Note: the PDK is modified. The flow below ran on IHP SG13G2 with a modified .lib file, in which the cells' delays, pin capacitances and power were randomly rescaled. The results are therefore not those of the original IHP SG13G2. The other PDK files (.lef, .gds, wire RC) are unchanged.

### src/rtl/mux_32b_pkg.sv
`default_nettype none
// ============================================================================
// Module      : mux_32b_pkg
// Description : Shared datapath constants for the MIPS word-select unit.
//               Holds the data width and the select encodings used by the
//               2-way and 4-way word multiplexers.
// Revision    : 1.0 - initial release
// ============================================================================
package mux_32b_pkg;

    // Datapath word width.
    localparam int WIDTH = 32;

    // 2-way select encodings.
    localparam logic SEL2_IN0 = 1'b0;
    localparam logic SEL2_IN1 = 1'b1;

    // 4-way select encodings.
    localparam logic [1:0] SEL4_IN0 = 2'b00;
    localparam logic [1:0] SEL4_IN1 = 2'b01;
    localparam logic [1:0] SEL4_IN2 = 2'b10;
    localparam logic [1:0] SEL4_IN3 = 2'b11;

endpackage : mux_32b_pkg
`default_nettype wire

### src/rtl/mux_2_32b.sv
`default_nettype none
// ============================================================================
// Module      : mux_2_32b
// Description : Purely combinational 2-way word multiplexer.
//               Ports (positional order is fixed, other datapath blocks
//               instantiate this module by position):
//                 out    - selected word (WIDTH)
//                 select - 1-bit select, 0 -> input0, 1 -> input1
//                 input0 - data word 0 (WIDTH)
//                 input1 - data word 1 (WIDTH)
// Revision    : 1.0 - initial release
// ============================================================================
module mux_2_32b
    import mux_32b_pkg::*;
#(
    parameter int WIDTH = mux_32b_pkg::WIDTH
) (
    output logic [WIDTH-1:0] out,
    input  logic             select,
    input  logic [WIDTH-1:0] input0,
    input  logic [WIDTH-1:0] input1
);

    // An unknown select yields an all-X word rather than silently
    // falling back to input0, so select problems stay visible.
    always_comb begin
        out = {WIDTH{1'bx}};
        case (select)
            SEL2_IN0: out = input0;
            SEL2_IN1: out = input1;
            default:  out = {WIDTH{1'bx}};
        endcase
    end

endmodule : mux_2_32b
`default_nettype wire

### src/rtl/mux_4_32b.sv
`default_nettype none
// ============================================================================
// Module      : mux_4_32b
// Description : Purely combinational 4-way word multiplexer, implemented
//               as a single-level case on select.
//               Ports (positional order is fixed):
//                 out    - selected word (WIDTH)
//                 select - 2-bit select, 00/01/10/11 -> input0..input3
//                 input0 - data word 0 (WIDTH)
//                 input1 - data word 1 (WIDTH)
//                 input2 - data word 2 (WIDTH)
//                 input3 - data word 3 (WIDTH)
// Revision    : 1.0 - initial release
// ============================================================================
module mux_4_32b
    import mux_32b_pkg::*;
#(
    parameter int WIDTH = mux_32b_pkg::WIDTH
) (
    output logic [WIDTH-1:0] out,
    input  logic [1:0]       select,
    input  logic [WIDTH-1:0] input0,
    input  logic [WIDTH-1:0] input1,
    input  logic [WIDTH-1:0] input2,
    input  logic [WIDTH-1:0] input3
);

    // Flat case (not a tree of 2-way muxes) keeps this a single mux level.
    // Any X/Z in select falls to the default and produces an all-X word.
    always_comb begin
        out = {WIDTH{1'bx}};
        case (select)
            SEL4_IN0: out = input0;
            SEL4_IN1: out = input1;
            SEL4_IN2: out = input2;
            SEL4_IN3: out = input3;
            default:  out = {WIDTH{1'bx}};
        endcase
    end

endmodule : mux_4_32b
`default_nettype wire

### src/rtl/mux_32b.sv
`default_nettype none
// ============================================================================
// Module      : mux_32b
// Description : Word-select unit for the single-cycle MIPS datapath.
//               Provides combinational 2-way and 4-way results for
//               same-cycle use and registered copies for stage boundaries.
//               Ports:
//                 clk    - clock, registers update on rising edge
//                 rst_n  - synchronous active-low reset (registered outputs)
//                 sel2   - 2-way select
//                 a0, a1 - 2-way data inputs (WIDTH)
//                 sel4   - 4-way select (2 bits)
//                 b0..b3 - 4-way data inputs (WIDTH)
//                 out2   - combinational 2-way result
//                 out4   - combinational 4-way result
//                 out2_q - out2 registered one cycle
//                 out4_q - out4 registered one cycle
// Revision    : 1.0 - initial release
// ============================================================================
module mux_32b
    import mux_32b_pkg::*;
#(
    parameter int WIDTH = mux_32b_pkg::WIDTH
) (
    input  logic             clk,
    input  logic             rst_n,
    input  logic             sel2,
    input  logic [WIDTH-1:0] a0,
    input  logic [WIDTH-1:0] a1,
    input  logic [1:0]       sel4,
    input  logic [WIDTH-1:0] b0,
    input  logic [WIDTH-1:0] b1,
    input  logic [WIDTH-1:0] b2,
    input  logic [WIDTH-1:0] b3,
    output logic [WIDTH-1:0] out2,
    output logic [WIDTH-1:0] out4,
    output logic [WIDTH-1:0] out2_q,
    output logic [WIDTH-1:0] out4_q
);

    logic [WIDTH-1:0] r_out2_q;
    logic [WIDTH-1:0] r_out4_q;

    mux_2_32b #(
        .WIDTH  (WIDTH)
    ) u_mux_2 (
        .out    (out2),
        .select (sel2),
        .input0 (a0),
        .input1 (a1)
    );

    mux_4_32b #(
        .WIDTH  (WIDTH)
    ) u_mux_4 (
        .out    (out4),
        .select (sel4),
        .input0 (b0),
        .input1 (b1),
        .input2 (b2),
        .input3 (b3)
    );

    // Stage-boundary copies. Reset clears only these registers; the
    // combinational outputs are never affected by rst_n.
    always_ff @(posedge clk) begin
        if (!rst_n) begin
            r_out2_q <= '0;
            r_out4_q <= '0;
        end else begin
            r_out2_q <= out2;
            r_out4_q <= out4;
        end
    end

    assign out2_q = r_out2_q;
    assign out4_q = r_out4_q;

endmodule : mux_32b
`default_nettype wire

### config.mk
export PLATFORM = ihp-sg13g2
export DESIGN_NAME = mux_32b
export DESIGN_NICKNAME = d
export VERILOG_FILES = /design/src/rtl/mux_32b_pkg.sv /design/src/rtl/mux_2_32b.sv /design/src/rtl/mux_4_32b.sv /design/src/rtl/mux_32b.sv
export SDC_FILE = /design/constraint.sdc
export NUM_CORES = 1
export LEC_CHECK = 0
export BUFFER_PORTS_ARGS = -buffer_cell sg13g2_buf_4
export CORE_MARGIN = 20
export CORE_UTILIZATION = 36
export DETAILED_ROUTE_END_ITERATION = 10
export LIB_FILES = /design/modified/sg13g2_stdcell_typ_1p20V_25C.lib
export PLACE_DENSITY_LB_ADDON = 0.1
export SLEW_MARGIN = 20
export SYNTH_ARGS = -nofsm -noshare
export SYNTH_HDL_FRONTEND = slang
export SYNTH_SLANG_ARGS = --single-unit
### constraint.sdc
create_clock -name clk -period 0.8 [get_ports clk]
set_input_delay 0.04 -clock clk [delete_from_list [all_inputs] [get_ports clk]]
set_output_delay 0.04 -clock clk [all_outputs]
set_load 0.05 [all_outputs]
### ihp-sg13g2_excerpts/config.mk
# From ihp-sg13g2/config.mk (excerpt)
# The design's config.mk overrides what is set with ?=.
export DONT_USE_CELLS += \
sg13g2_lgcp_1 \
sg13g2_sighold \
sg13g2_slgcp_1 \
sg13g2_dfrbp_2
export IO_PLACER_V ?= Metal2
export IO_PLACER_H ?= Metal3
export MIN_ROUTING_LAYER    ?= Metal2
export MAX_ROUTING_LAYER    ?= Metal5
### ihp-sg13g2_excerpts/tech.lef
# From ihp-sg13g2/lef/sg13g2_tech.lef (excerpt)
LAYER Metal2
  TYPE ROUTING ;
  DIRECTION VERTICAL ;
  PITCH 0.48 ;
  WIDTH 0.20 ;
END Metal2
LAYER Metal3
  TYPE ROUTING ;
  DIRECTION HORIZONTAL ;
  PITCH 0.42 ;
  WIDTH 0.20 ;
END Metal3
LAYER Metal4
  TYPE ROUTING ;
  DIRECTION VERTICAL ;
  PITCH 0.48 ;
  WIDTH 0.20 ;
END Metal4
LAYER Metal5
  TYPE ROUTING ;
  DIRECTION HORIZONTAL ;
  PITCH 0.42 ;
  WIDTH 0.20 ;
END Metal5
# From ihp-sg13g2/lef/sg13g2_stdcell.lef (excerpt)
SITE CoreSite
  CLASS CORE ;
  SIZE 0.48 BY 3.78 ;
END CoreSite
### ihp-sg13g2_excerpts/setRC.tcl
# From ihp-sg13g2/setRC.tcl (excerpt)
# kohm/um and pF/um, for estimates until the routed wires are extracted.
set_layer_rc -layer Metal2 -resistance 2.53519E-03 -capacitance 1.69121E-04
set_layer_rc -layer Metal3 -resistance 1.54329E-03 -capacitance 1.82832E-04
set_layer_rc -layer Metal4 -resistance 6.31424E-04 -capacitance 1.66454E-04
set_layer_rc -layer Metal5 -resistance 6.84051E-04 -capacitance 8.57431E-05
set_wire_rc -signal -resistance 2.07259E-03 -capacitance 1.73072E-04
set_wire_rc -clock -resistance 2.48603E-03 -capacitance 1.44812E-04
### ihp-sg13g2_excerpts/modified/cells.lib
/* modified .lib: these are not the original PDK's values */
/* An excerpt, not the whole library; the values are the modified ones that the flow read. It holds,
   for a selection of cell families, the type with the most instances after synthesis of the first
   run. It also covers part of the worst setup path after layout of the first run. Some of that
   path's arcs have their delay table, with only the index points near the path's slews and loads.
   Where several tables fit an arc's edges, the slowest sets its delay; tables that set no delay on
   this path are left out. The other tables are samples, cut to their first index points. Other
   cells, attributes and tables are omitted. */
/* /design/modified/sg13g2_stdcell_typ_1p20V_25C.lib (modified) */
library (sg13g2_stdcell_typ_1p20V_25C) {
  delay_model : table_lookup;
  capacitive_load_unit (1,pf);
  leakage_power_unit : "1pW";
  time_unit : "1ns";
  voltage_unit : "1V";
  nom_voltage : 1.2;
  power_lut_template (POWER_7x7ds1) {
    variable_1 : input_transition_time;
    variable_2 : total_output_net_capacitance;
  }
  lu_table_template (TIMING_DELAY_7x7ds1) {
    variable_1 : input_net_transition;
    variable_2 : total_output_net_capacitance;
  }
  power_lut_template (passive_POWER_7x1ds1) {
    variable_1 : input_transition_time;
  }
  cell (sg13g2_and2_1) {
    area : 9.072;
    cell_leakage_power : 236.689;
    pin (X) {
      direction : "output";
      function : "(A*B)";
      timing () {
        related_pin : "A";
        timing_sense : positive_unate;
        timing_type : combinational;
        cell_fall (TIMING_DELAY_7x7ds1) {
          index_1 ("0.0186, 0.0966");
          index_2 ("0.001, 0.0234");
          values ( \
            "0.0811879, 0.161709", \
            "0.12951, 0.212039" \
          );
        }
      }
      internal_power () {
        related_pin : "B";
        rise_power (POWER_7x7ds1) {
          index_1 ("0.0186, 0.0966, 0.174");
          index_2 ("0.001, 0.0234, 0.039");
          values ( \
            "0.00977392, 0.0102773, 0.0102803", \
            "0.00946556, 0.0099162, 0.0100367", \
            "0.00940939, 0.00978503, 0.00982851" \
          );
        }
      }
    }
    pin (A) {
      direction : "input";
      capacitance : 0.00249171;
    }
    pin (B) {
      direction : "input";
      capacitance : 0.0024854;
    }
  }
  cell (sg13g2_buf_16) {
    area : 45.36;
    pin (X) {
      direction : "output";
      function : "A";
      timing () {
        related_pin : "A";
        timing_sense : positive_unate;
        timing_type : combinational;
        cell_rise (TIMING_DELAY_7x7ds1) {
          index_1 ("0.0186, 0.0966, 0.174");
          index_2 ("0.001, 0.3744");
          values ( \
            "0.0716411, 0.166326", \
            "0.119821, 0.216033", \
            "0.151073, 0.249866" \
          );
        }
      }
    }
    pin (A) {
      direction : "input";
      capacitance : 0.0202894;
    }
  }
  cell (sg13g2_buf_8) {
    area : 23.5872;
    cell_leakage_power : 803.52;
    pin (X) {
      direction : "output";
      function : "A";
    }
    pin (A) {
      direction : "input";
      capacitance : 0.0101933;
    }
  }
  cell (sg13g2_dfrbpq_1) {
    area : 48.9888;
    cell_leakage_power : 1107.82;
    pin (Q) {
      direction : "output";
      function : "IQ";
      timing () {
        related_pin : "CLK";
        timing_sense : non_unate;
        timing_type : rising_edge;
        cell_rise (TIMING_DELAY_7x7ds1) {
          index_1 ("0.0186, 0.0966, 0.174");
          index_2 ("0.001, 0.0234");
          values ( \
            "0.123486, 0.175029", \
            "0.153168, 0.205165", \
            "0.173446, 0.225348" \
          );
        }
      }
    }
    pin (CLK) {
      direction : "input";
      capacitance : 0.00376676;
      internal_power () {
        rise_power (passive_POWER_7x1ds1) {
          index_1 ("0.0186, 0.0966");
          values ( \
            "0.0110468, 0.0106605" \
          );
        }
      }
    }
    pin (D) {
      direction : "input";
      capacitance : 0.00193068;
    }
    pin (RESET_B) {
      direction : "input";
      capacitance : 0.00691786;
    }
    ff (IQ,IQN) {
      clear : "RESET_B'";
      clocked_on : "CLK";
      next_state : "D";
    }
  }
  cell (sg13g2_dlygate4sd3_1) {
    area : 16.3296;
    pin (X) {
      direction : "output";
      function : "A";
      timing () {
        related_pin : "A";
        timing_sense : positive_unate;
        timing_type : combinational;
        cell_fall (TIMING_DELAY_7x7ds1) {
          index_1 ("0.0186, 0.0966");
          index_2 ("0.001, 0.0234");
          values ( \
            "0.45943, 0.559427", \
            "0.514656, 0.614621" \
          );
        }
      }
    }
    pin (A) {
      direction : "input";
      capacitance : 0.00178708;
    }
  }
  cell (sg13g2_mux4_1) {
    area : 38.1024;
    cell_leakage_power : 474.275;
    pin (X) {
      direction : "output";
      function : "(A0*(!S0*!S1))+(A1*(S0*!S1))+(A2*(!S0*S1))+(A3*(S0*S1))";
      timing () {
        related_pin : "S0";
        timing_sense : negative_unate;
        timing_type : combinational;
        when : "(A2 * !A3 * S1)";
        cell_fall (TIMING_DELAY_7x7ds1) {
          index_1 ("0.0186, 0.0966");
          index_2 ("0.001, 0.0234, 0.039");
          values ( \
            "0.237699, 0.33645, 0.385526", \
            "0.286002, 0.384582, 0.433789" \
          );
        }
      }
      internal_power () {
        related_pin : "S1";
        rise_power (POWER_7x7ds1) {
          index_1 ("0.0186, 0.0966, 0.174");
          index_2 ("0.001, 0.0234, 0.039");
          values ( \
            "0.00899813, 0.00936016, 0.00941546", \
            "0.00935314, 0.00979165, 0.00982044", \
            "0.0096822, 0.0100139, 0.010101" \
          );
        }
      }
    }
    pin (A0) {
      direction : "input";
      capacitance : 0.00403448;
    }
    pin (A1) {
      direction : "input";
      capacitance : 0.00400162;
    }
    pin (A2) {
      direction : "input";
      capacitance : 0.00403252;
    }
    pin (A3) {
      direction : "input";
      capacitance : 0.00412207;
    }
    pin (S0) {
      direction : "input";
      capacitance : 0.0119607;
    }
    pin (S1) {
      direction : "input";
      capacitance : 0.00727617;
    }
  }
  cell (sg13g2_tiehi) {
    area : 7.2576;
    cell_leakage_power : 92.3251;
    pin (L_HI) {
      direction : "output";
      function : "1";
    }
  }
}
The following results are with the modified .lib, not the original.
After elaboration in Yosys (flattened, before gate mapping)
Cells that the tools add are included.

storage, ports and cells
  bits in registers = 64
  bits in latches = 0
  RAM bits = 0
  memory bits (read-only) = 0
  input port bits = 197
  output and inout port bits = 128
  logic and storage cells = 9
  memories = 0

cells by class
  add/subtract/negate cells = 0
  multiply operators = 0
  divide/modulo/power cells = 0
  magnitude comparators = 0
  equality and inequality tests = 3
  shifts and indexed selects = 0
  multiplexer cells = 2
  bitwise gates (word level) = 1
  reductions and logical operators = 1

operators with widths
  operator                                              count
  one-hot mux 32 bit (4 select lines)                   1
  one-hot mux 32 bit (2 select lines)                   1
  equality test 2 bit (second input constant)           2
  equality test 2 x 1 -> 1 bit (second input constant)  1
  zero test 2 bit                                       1
  NOT 1 bit                                             1

Depth between registers and ports, before layout
Gate-level depths: netlist of the first run.

  word-level depth = 2
  depth in mapped cells = 4
  mapped depth without buffers = 2

Hierarchy
A second synthesis of the first run with hierarchy kept.

unflattened totals
  cells, all modules = 212
  area total of the unflattened synthesis = 6274.2 um^2

modules (own cells, without submodules)
  module     instances  cells an instance  area an instance (um^2)  sequential area each (um^2)
  mux_32b    1          136                4040.7                   3135.3
  mux_4_32b  1          40                 1467.8                   0.0
  mux_2_32b  1          36                 765.7                    0.0

Least setup slack after synthesis of the first run
OpenSTA, ideal clock, no wires.

  path type = input -> register
  start = in sel4[0]
  end = reg r_out4_q[10] (netlist: out4_q[10])
  setup time = 0.097 ns
  arrival = 0.891 ns
  data required time = 0.703 ns
  setup slack = -0.189 ns
  cell stages on the path = 4
  path buffers = 2
  cell sequence = buf_16 > buf_16 > mux4_1 > and2_1

on the way
  word-level cells in the longest chain between the ends = 2
  elaborated cells between the ends (all ways) = 5
  those cells by class = 3 x eq/ne; 1 x mux; 1 x reduce/logical

ends and longest elaborated chain
  item                                         RTL line         source
  start, declared                              mux_32b.sv:30    input logic [1:0] sel4,
  equality test 2 bit (tied with other cells)  mux_4_32b.sv:32  case (select)
  one-hot mux 32 bit (4 select lines) *        mux_4_32b.sv:32
  via out4[10]                                 mux_32b.sv:36    output logic [WIDTH-1:0] out4,
  end signal, assigned                         mux_32b.sv:72    r_out4_q <= out4;
  end, declared                                mux_32b.sv:42    logic [WIDTH-1:0] r_out4_q;

Mark *: on every way through the listed nets, which the timed path passes. The rest lies on a longest branch.
A chain may end at the register's enable or synchronous reset.

Worst setup path in the final report of the first run
  start = in sel4[0]
  end = reg r_out4_q[7] (netlist: out4_q[7])

on the way
  word-level cells in the longest chain between the ends = 2
  elaborated cells between the ends (all ways) = 5
  those cells by class = 3 x eq/ne; 1 x mux; 1 x reduce/logical

ends and longest elaborated chain
  item                                         RTL line
  equality test 2 bit (tied with other cells)  mux_4_32b.sv:32
  one-hot mux 32 bit (4 select lines) *        mux_4_32b.sv:32

Mark *: on every way between the ends. The rest lies on a longest branch, timed or not.

Cells and area after synthesis of the first run, for the excerpt's cell types
cells by type
  library cell                  count  area (um^2)
  dfrbpq_1                      64     3135.3
  and2_1                        64     580.6
  mux4_1                        32     1219.3
  buf_8                         6      141.5
  buf_16                        4      181.4
  tiehi                         1      7.3
  types not in the excerpt (4)  41     662.3
  total                         212    5927.6

Cell delays on the worst setup path of the routed design of the first run
With extracted wires. A load is pins plus wire; the timer also models wire resistance, so a delay can differ from the table's value at that load.

start of the path
  path type = input -> register
  input arrival = 0.0400 ns

arc by arc
  library cell   arc    edges       input wire delay (ns)  input slew (ns)  fanout  load (pF)  cell delay (ns)
  buf_16         A->X   rise->rise  0.0003                 0.0006           6       0.1079     0.0863
  buf_16         A->X   rise->rise  0.0026                 0.0496           8       0.1339     0.1233
  mux4_1         S0->X  rise->fall  0.0020                 0.0596           2       0.0126     0.3141
  dlygate4sd3_1  A->X   fall->fall  0.0001                 0.0818           1       0.0065     0.5288
  and2_1         A->X   fall->fall  0.0001                 0.0596           1       0.0027     0.1127

end of the path
  arrival = 1.2104 ns
  data required time = 1.1784 ns
  setup slack = -0.0320 ns

The following results are with the modified .lib, not the original.
==> out/summary.md, run 1 <==
Drt
* detailed-route DRC error count: 0
* drt first pass iters: 4
* routed length per instance: 34.3 µm
* Avg Vias per Cell: 4.66
* total number of vias: 3148
* residual antenna-violating net count after detailed routing: 0
* Iter 0 DRT Violations: 84
* total wirelength of the detailed-routed design: 23.2 mm

Cells and area
* non-filler cells, final: 676
* area grow syn2layout: 124%
* fraction of final layout cells with drive strength greater than 1: 0.666
* NumNets Final: 875
* most common cell after layout, fill and taps aside: sg13g2_buf_4
* number of diodes added for antenna fixing: 0
* final instance area: 13300 µm²
* Filler Cell Count: 527
* most used cells in the layout excluding fill and tap cells: 258 x sg13g2_buf_4, 93 x sg13g2_buf_8, 64 x sg13g2_and2_1, 64 x sg13g2_tiehi, 59 x sg13g2_dfrbpq_2

Worst setup path
* Worst Setup SP: sel4[0]
* CP Capture Type: flip-flop
* Worst Path Max Fanout: 8
* endpoint arrival time on the critical path: 1.21 ns
* WP data required: 1.18 ns
* Setup CP Type: in -> reg
* Critical Path Source Type: input port

Clock network
* Clk Tree Root Cell: sg13g2_buf_4
* clock-pin slew reported for the worst setup and hold paths after clock tree synthesis: 0.05 ns
* CTS tree: done
* number of buffers created by CTS: 17
* clock net sink count: 64
* maximum level of the CTS H-tree: 4
* clk buf depth: 2

Run status
* status: complete, but fails checks
* violations in the final reports: hold timing, fanout limit, setup timing

Floorplanning
* I/O pins: 325
* core area: 16000 µm²
* total die area: 28300 µm²
* horizontal die dimension: 168 µm
* starting utilization of the core area: 0.371
* number of standard-cell rows in the floorplan: 33
* chip height: 168 µm
* Well-Tap Cells: 0

Min path
* Hold Crit Class: in -> reg
* Hold Path Origin: a0[3]

Synth
* number of synthesized register bits: 64
* average cell area after synthesis: 28.0 µm²
* count of different cell masters after synthesis: 10
* warning count from the yosys run: 1
* Seq/Total Area, Yosys: 0.529
* cell area after synthesis: 5930 µm²
* number of instances in the synthesized netlist: 212

Place
* PortBufs: 324
* dpl hpwl: 18.6 mm
* number of placed instances with taps included: 612
* placed cell area: 11200 µm²
* final weighted congestion of routability-driven global placement: 0.630
* post-place setup slack: -0.136 ns

GRT
* maximum number of pins on one net before global-route repair: 17
* initial antenna violation count: 0
* global-route wire length before repair: 31.4 mm
* via count of the first global-routing pass: 3500
* total gr overflow: 0
* Total GRT Usage: 0.107

Timing
* unrepaired setup endpoints after global routing: true
* transition time at the pin with the least slew margin: 0.270 ns
* final-layout worst hold slack: -0.0334 ns
* Final Cycle Share: 1.04
* minimum clock period: 0.832 ns
* final hold viol count: 1
* setup violation total in the final timing report: 4
* post-layout worst setup margin: -0.0320 ns
* f_max: 1.20 GHz
* final max-slew violation count: 0
* pins over their fanout limit: 1
* Max-Slew Margin vs Limit: 0.892

Power and ir drop
* Leak Pwr: 508 nW
* worst supply voltage drop on vdd: 23.0 mV
* sum of internal, switching and leakage power: 0.0115 W
* cell area power density: 864 nW/µm²

Flow run
* # Max-Cap Violations: 0

-- layout make-up --
cell class,count,area (µm²),area share
Tie cell,64,464,0.0350
Clock buffer,17,392,0.0295
Multi-Input combinational cell,128,2430,0.184
Sequential cell,64,3240,0.244
Timing Repair Buffer,403,6730,0.508
-- registers in the layout, indices dropped and copies added (netlist names) --
name    cells
out2_q     32
out4_q     32
-- layer usage --
layer	vias up	part of all wire	wire length, µm	global-route usage
Metal1	1713	-	-	-
Metal4	0	0.024	566	0.00129
Metal5	-	0	0	0
Metal2	1389	0.57	13200	0.286
Metal3	46	0.41	9420	0.155
-- through the flow --
| stage | utilization | setup TNS, ns |
|---|---|---|
| finish | 0.830 | -0.0539 |
| global route | 0.830 | -1.59 |
| floorplan | - | -5.21 |
| detailed placement | 0.700 | -7.05 |
| CTS | 0.814 | -0.0228 |
| global placement | 0.700 | -6.13 |
-- where the power goes --
group          switching (W)  total (W)  internal (W)
registers          0.0000975    0.00472       0.00462
clock network        0.00106    0.00299       0.00193
logic                0.00150    0.00375       0.00224
-- cell families after synthesis --
logic type / count (synthesis) / synth area share
other: 1 / 0.00122
flip-flops: 64 / 0.529
AND/OR/NAND/NOR: 64 / 0.0979
multiplexers: 64 / 0.304
buffers and inverters: 19 / 0.0683
-- what timing repair did --
action | CTS | global route
hold endpoints to repair | 42 | 13
pin swaps | 0 | 0
setup buffers | 0 | 1
hold buffers | 35 | 12
setup endpoints to repair | 108 | 90
gates resized for setup | 119 | 24
cloned | 0 | 0
-- worst paths after layout --
| kind | endpoint | slack (ns) | cells after the start |
|---|---|---|---|
| setup / recovery | out4_q[7]$_SDFF_PN0_ | -0.03 | 5 |
| hold / removal | out2_q[3]$_SDFF_PN0_ | -0.03 | 3 |
-- worst max-delay path: stages --
cell                  delay, ns
sg13g2_buf_16              0.09
sg13g2_buf_16              0.12
sg13g2_mux4_1              0.31
sg13g2_dlygate4sd3_1       0.53
sg13g2_and2_1              0.11
-- cell usage after synthesis --
| master | instances | area, µm² |
|---|---|---|
| sg13g2_buf_1 | 6 | 43.5 |
| sg13g2_buf_16 | 4 | 181 |
| sg13g2_mux2_1 | 32 | 581 |
| sg13g2_mux4_1 | 32 | 1220 |
| sg13g2_and2_1 | 64 | 581 |
| sg13g2_buf_2 | 1 | 9.07 |
| sg13g2_dfrbpq_1 | 64 | 3140 |
| sg13g2_buf_8 | 6 | 142 |
| sg13g2_tiehi | 1 | 7.26 |
| sg13g2_buf_4 | 2 | 29.0 |
Power figures use the tool's default switching activity.
==> run 2, diff against run 1 <==
ABC_AREA = 1   (was default)
CORE_UTILIZATION = 41   (was 36)
CTS_CLUSTER_SIZE = 8   (was default)
SYNTH_HIERARCHICAL = 1   (was default)
The following results are with the modified .lib, not the original.
==> out/summary.md, run 2 <==
Run status
* status: complete, but fails checks
* violations in the final reports: fanout limit, setup timing

Worst setup path
* Critical Path Source Type: input port
* maximum single-stage delay on the critical path: 0.16 ns, -0.37 ns
* Worst Path Max Fanout: 8, unchanged
* WP data required: 0.76 ns, -0.42 ns
* Worst Setup SP: sel4[0]
* worst-path cell chain: buf_16 -> inv_2 -> buf_8 -> nor3_1 -> nor2_1 -> nand2_2 -> buf_8
* endpoint arrival time on the critical path: 0.84 ns, -0.37 ns
* Setup CP Type: in -> out
* Critical Path Most Common Cell: sg13g2_buf_8
* cell with the largest stage delay on the worst path: sg13g2_buf_8
* CP Capture Type: output port

Cells and area
* most used cells in the layout excluding fill and tap cells: 253 x sg13g2_buf_4, 160 x sg13g2_inv_1, 149 x sg13g2_nor2_2, 107 x sg13g2_buf_8, 95 x sg13g2_nor3_1
* NumNets Final: 1362, +56%
* fraction of final layout cells with drive strength greater than 1: 0.525, -0.141
* Util after Layout: 0.837, +0.00687
* Filler Cell Count: 736, +40%
* Register Area: 3140 µm², -3.1%
* most common cell after layout, fill and taps aside: sg13g2_buf_4
* area grow syn2layout: 99.2%
* area taken by multi-input logic gates: 3780 µm², +55%
* number of diodes added for antenna fixing: 0, unchanged

Drt
* residual antenna-violating net count after detailed routing: 0, unchanged
* drt first pass iters: 4, unchanged
* Iter 0 DRT Violations: 295, +250%
* detailed-route DRC error count: 0, unchanged
* total wirelength of the detailed-routed design: 31.6 mm, +36%
* total number of vias: 5437, +73%
* routed length per instance: 27.2 µm, -21%
* Avg Vias per Cell: 4.67, +0.39%
* Metal3 layer wire length in the routed design: 13.3 mm, +41%
* wl on Metal2: 17.4 mm, +32%
* Metal4 Wirelength: 886 µm, +57%

Floorplanning
* I/O pins: 325, unchanged
* core area: 19900 µm², +24%
* total die area: 33400 µm², +18%
* starting utilization of the core area: 0.420, +0.0493
* chip height: 183 µm, +8.5%
* horizontal die dimension: 183 µm, +8.5%
* Well-Tap Cells: 0, unchanged
* number of standard-cell rows in the floorplan: 37, +12%

Clock network
* CTS tree: done
* number of buffers created by CTS: 17, unchanged
* maximum level of the CTS H-tree: 4, unchanged
* clk buf depth: 2, unchanged
* clock-pin slew reported for the worst setup and hold paths after clock tree synthesis: 0.04 ns, about the same
* clock net sink count: 64, unchanged
* Clk Tree Root Cell: sg13g2_buf_8

Synth
* count of different cell masters after synthesis: 14, +4
* number of synthesized register bits: 64, unchanged
* top cell type's share of synthesized area: 0.376, -0.153
* Synth area leaders: sg13g2_dfrbpq_1 38%, sg13g2_nor2_2 16%, sg13g2_inv_1 11%
* number of instances in the synthesized netlist: 649, +210%
* ys flop type: sg13g2_dfrbpq_1
* most frequent cells after synthesis: 162 x sg13g2_inv_1, 122 x sg13g2_nor2_2, 102 x sg13g2_nor2_1
* cell area after synthesis: 8350 µm², +41%
* warning count from the yosys run: 5, +4
* average cell area after synthesis: 12.9 µm², -54%
* most instantiated library cell after synthesis: sg13g2_inv_1
* Seq/Total Area, Yosys: 0.376, -0.153
* leading area contributor after synthesis: sg13g2_dfrbpq_1

GRT
* global-route wire length before repair: 43.4 mm, +38%
* Total GRT Usage: 0.120, +0.0130
* total gr overflow: 0, unchanged
* maximum number of pins on one net before global-route repair: 17, unchanged
* initial antenna violation count: 0, unchanged
* via count of the first global-routing pass: 5522, +58%

Timing
* minimum clock period: 0.876 ns, +0.0444 ns
* final max-slew violation count: 0, unchanged
* setup violation total in the final timing report: 32, +28
* transition time at the pin with the least slew margin: 0.323 ns, +0.0529 ns
* f_max: 1.14 GHz, -5.1%
* Final Cycle Share: 1.10, +0.0555
* final hold viol count: 0, -1
* post-layout worst setup margin: -0.0763 ns, -0.0444 ns
* summed negative setup slack over all endpoints: -0.838 ns, -0.784 ns
* pins over their fanout limit: 1, unchanged
* Max-Slew Margin vs Limit: 0.871, -0.0211
* unrepaired setup endpoints after global routing: true

Power and ir drop
* worst supply voltage drop on vdd: 12.2 mV, -47%
* cell area power density: 856 nW/µm², -0.87%
* Leak Pwr: 617 nW, +21%

Place
* PortBufs: 324, unchanged
* dpl hpwl: 23.3 mm, +26%
* final weighted congestion of routability-driven global placement: 0.634, +0.62%

Flow run
* # Max-Cap Violations: 0, unchanged

Min path
* Hold Crit Class: in -> reg
* Hold Path Origin: b3[24]

[run 2: report_power, final]
group / switching [W] / internal, W
Combinational: 0.00196 / 0.00238
Sequential: 0.0000850 / 0.00456
Clock: 0.00142 / 0.00383
[run 2: final cells by class]
type	count	share of cell area
repair buffers	469	0.455
multi-input cells	385	0.228
flip-flops and latches	64	0.189
inverters	164	0.0554
clock buffers	17	0.0451
tie cells	64	0.0279
[run 2: worst paths after layout]
| path | to | slack, ns | depth (start not counted) |
|---|---|---|---|
| worst max-delay path | out4[26] | -0.08 | 7 |
| worst min-delay path | out4_q[24]$_SDFF_PN0_ | 0.01 | 6 |
[run 2: worst max-delay path: cells and delay by family]
kind,cells,cell delay (ns)
buffers and inverters,4,0.50
AND/OR/NAND/NOR,3,0.29
[run 2: cell families (layout without fill, tap and decap cells)]
group	count (synthesis)	in the layout	synth area share
simple gates	385	385	0.416
flops	64	64	0.376
buf+inv	199	650	0.208
other cells	1	64	0.000869
[run 2: stage by stage]
step,cell area (µm²),power (W),cells,worst slack (ns),hold slack [ns]
after floorplan,8920,0.00643,712,0.0202,0.156
after global placement,13700,0.00804,1066,-0.136,0.233
after detailed placement,13700,0.00807,1067,-0.163,0.236
after CTS,16000,0.0139,1158,-0.0517,-0.140
after global routing,16600,0.0146,1163,-0.142,-0.00219
final,16600,0.0142,1163,-0.0763,0.0148
[run 2: layer usage]
metal | GRT usage | share of wire | vias to the layer above
Metal5 | 0 | 0 | -
Metal4 | 0.00337 | 0.028 | 0
Metal3 | 0.182 | 0.42 | 146
Metal2 | 0.309 | 0.55 | 2410
Metal1 | - | - | 2881
[run 2: repair_timing]
item / in CTS / in global routing
pin swaps: 21 / 5
setup buffers: 43 / 9
endpoints found under the hold margin: 38 / 4
hold buffers: 31 / 3
setup endpoints to repair: 34 / 124
gates resized for setup: 81 / 87
==> run 3, diff against run 2 <==
BUFFER_PORTS_ARGS = -buffer_cell sg13g2_buf_2   (was -buffer_cell sg13g2_buf_4)
CORE_MARGIN = 35   (was 20)
The following results are with the modified .lib, not the original.
==> out/summary.md, run 3 (synthesis results as in run 2) <==
Floorplanning
* number of standard-cell rows in the floorplan: 37, unchanged
* core area: 19900 µm², +0.34%
* total die area: 45200 µm², +36%
* starting utilization of the core area: 0.419, -0.00141
* chip height: 213 µm, +16%
* Well-Tap Cells: 0, unchanged
* I/O pins: 325, unchanged
* horizontal die dimension: 213 µm, +16%

Clock network
* Clk Tree Root Cell: sg13g2_buf_8
* number of buffers created by CTS: 17, unchanged
* maximum level of the CTS H-tree: 4, unchanged
* clock net sink count: 64, unchanged
* clk buf depth: 2, unchanged
* clock-pin slew reported for the worst setup and hold paths after clock tree synthesis: 0.04 ns, about the same
* CTS tree: done

Min path
* Hold Crit Class: in -> reg
* Hold Path Origin: b3[18]

Timing
* final-layout worst hold slack: -0.0128 ns, -0.0276 ns
* unrepaired setup endpoints after global routing: true
* final max-slew violation count: 0, unchanged
* summed negative setup slack over all endpoints: -0.919 ns, -0.0813 ns
* final hold viol count: 1, +1
* f_max: 1.14 GHz, +0.17%
* pins over their fanout limit: 1, unchanged
* Final Cycle Share: 1.09, -0.00187
* minimum clock period: 0.875 ns, -0.00150 ns
* post-layout worst setup margin: -0.0748 ns, +0.00150 ns
* setup violation total in the final timing report: 31, -3.1%
* transition time at the pin with the least slew margin: 0.247 ns, -0.0758 ns
* Max-Slew Margin vs Limit: 0.901, +0.0302

GRT
* via count of the first global-routing pass: 5542, +0.36%
* global-route wire length before repair: 45.1 mm, +3.8%
* Total GRT Usage: 0.0930, -0.0267
* maximum number of pins on one net before global-route repair: 17, unchanged
* initial antenna violation count: 0, unchanged
* total gr overflow: 0, unchanged

Worst setup path
* endpoint arrival time on the critical path: 0.83 ns, about the same
* CP Capture Type: output port
* Worst Setup SP: sel4[1]
* Worst Path Max Fanout: 8, unchanged
* Critical Path Source Type: input port
* WP data required: 0.76 ns, about the same
* Setup CP Type: in -> out

Run status
* violations in the final reports: hold timing, fanout limit, setup timing
* status: complete, but fails checks

Drt
* wl on Metal2: 19.2 mm, +10%
* Metal3 layer wire length in the routed design: 15.1 mm, +14%
* Avg Vias per Cell: 4.77, +2.1%
* Metal4 Wirelength: 952 µm, +7.4%
* Iter 0 DRT Violations: 343, +16%
* detailed-route DRC error count: 0, unchanged
* residual antenna-violating net count after detailed routing: 0, unchanged
* drt first pass iters: 4, unchanged
* total number of vias: 5591, +2.8%
* total wirelength of the detailed-routed design: 35.2 mm, +11%
* routed length per instance: 30.1 µm, +11%

Place
* dpl hpwl: 26.3 mm, +13%
* PortBufs: 324, unchanged
* final weighted congestion of routability-driven global placement: 0.621, -2.1%

Power and ir drop
* worst supply voltage drop on vdd: 12.8 mV, +5.0%
* Leak Pwr: 683 nW, +11%
* cell area power density: 894 nW/µm², +4.4%

Cells and area
* fraction of final layout cells with drive strength greater than 1: 0.520, -0.00444
* Filler Cell Count: 836, +14%
* area grow syn2layout: 87.2%
* Util after Layout: 0.784, -0.0528
* number of diodes added for antenna fixing: 0, unchanged
* NumNets Final: 1370, +0.59%
* most used cells in the layout excluding fill and tap cells: 221 x sg13g2_buf_2, 160 x sg13g2_inv_1, 150 x sg13g2_nor2_2, 110 x sg13g2_buf_8, 93 x sg13g2_nor3_1
* most common cell after layout, fill and taps aside: sg13g2_buf_2

Flow run
* # Max-Cap Violations: 0, unchanged

## run 3: cell count changes in the layout (fill, tap and decap cells not counted), moves of 2 or more
cell / previous run / this run
sg13g2_dfrbpq_2: 3 / 1
sg13g2_nor3_1: 95 / 93
sg13g2_nor3_2: 1 / 3
sg13g2_buf_8: 107 / 110
sg13g2_buf_1: 57 / 62
sg13g2_buf_2: 12 / 221
sg13g2_buf_4: 253 / 42
sg13g2_dlygate4sd3_1: 33 / 35
sg13g2_nor2b_2: 25 / 21
sg13g2_nor2b_1: 7 / 11
sg13g2_dfrbpq_1: 61 / 63
## run 3: area by class of cell
cell class	instances	area [µm²]	share of cell area
Inverter	164	922	0.0590
Clock buffer	17	749	0.0479
Timing Repair Buffer	477	6570	0.420
Tie cell	64	464	0.0297
Sequential cell	64	3140	0.201
Multi-Input combinational cell	385	3790	0.242
## run 3: where the power goes
part / switching, W / internal (W) / total (W)
Sequential: 0.0000792 / 0.00456 / 0.00464
Combinational: 0.00199 / 0.00212 / 0.00411
Clock: 0.00140 / 0.00383 / 0.00523
Total: 0.00347 / 0.0105 / 0.0140
## run 3: worst paths after layout
kind	cells past startpoint	slack, ns	to
max	8	-0.07	out4[27]
min	6	-0.01	out4_q[18]$_SDFF_PN0_
## run 3: metrics by stage
stage / instances / instance area [µm²] / setup WS (ns) / hold slack (ns) / power (W)
6_report: 1171 / 15600 / -0.0748 / -0.0128 / 0.0140
5_1_grt: 1171 / 15600 / -0.131 / -0.00225 / 0.0144
4_1_cts: 1158 / 14700 / -0.0475 / -0.135 / 0.0136
3_5_place_dp: 1074 / 12000 / -0.231 / 0.288 / 0.00756
3_3_place_gp: 1074 / 12000 / -0.205 / 0.285 / 0.00755
2_1_floorplan: 712 / 8920 / 0.0202 / 0.156 / 0.00643
## run 3: routing by layer
| layer | global-route usage | part of all wire | up-vias |
|---|---|---|---|
| Metal4 | 0.0000958 | 0.027 | 0 |
| Metal3 | 0.149 | 0.43 | 141 |
| Metal5 | 0 | 0 | - |
| Metal1 | - | - | 2901 |
| Metal2 | 0.231 | 0.54 | 2549 |
## run 3: critical path, cell delays in order
cell and delay [ns]:
sg13g2_buf_16 0.07, sg13g2_nand2_2 0.12, sg13g2_buf_8 0.16, sg13g2_buf_16 0.11, sg13g2_nor2b_1 0.09, sg13g2_nor2_2 0.05
sg13g2_nand2_2 0.06, sg13g2_buf_8 0.13
## run 3: timing repair
| item | in CTS | in global routing |
|---|---|---|
| hold endpoints to repair | 39 | 3 |
| endpoints found under the setup margin | 120 | 105 |
| setup buffers | 34 | 13 |
| hold buffers | 33 | 2 |
| pin swaps | 19 | 6 |
| gates resized for setup | 174 | 117 |
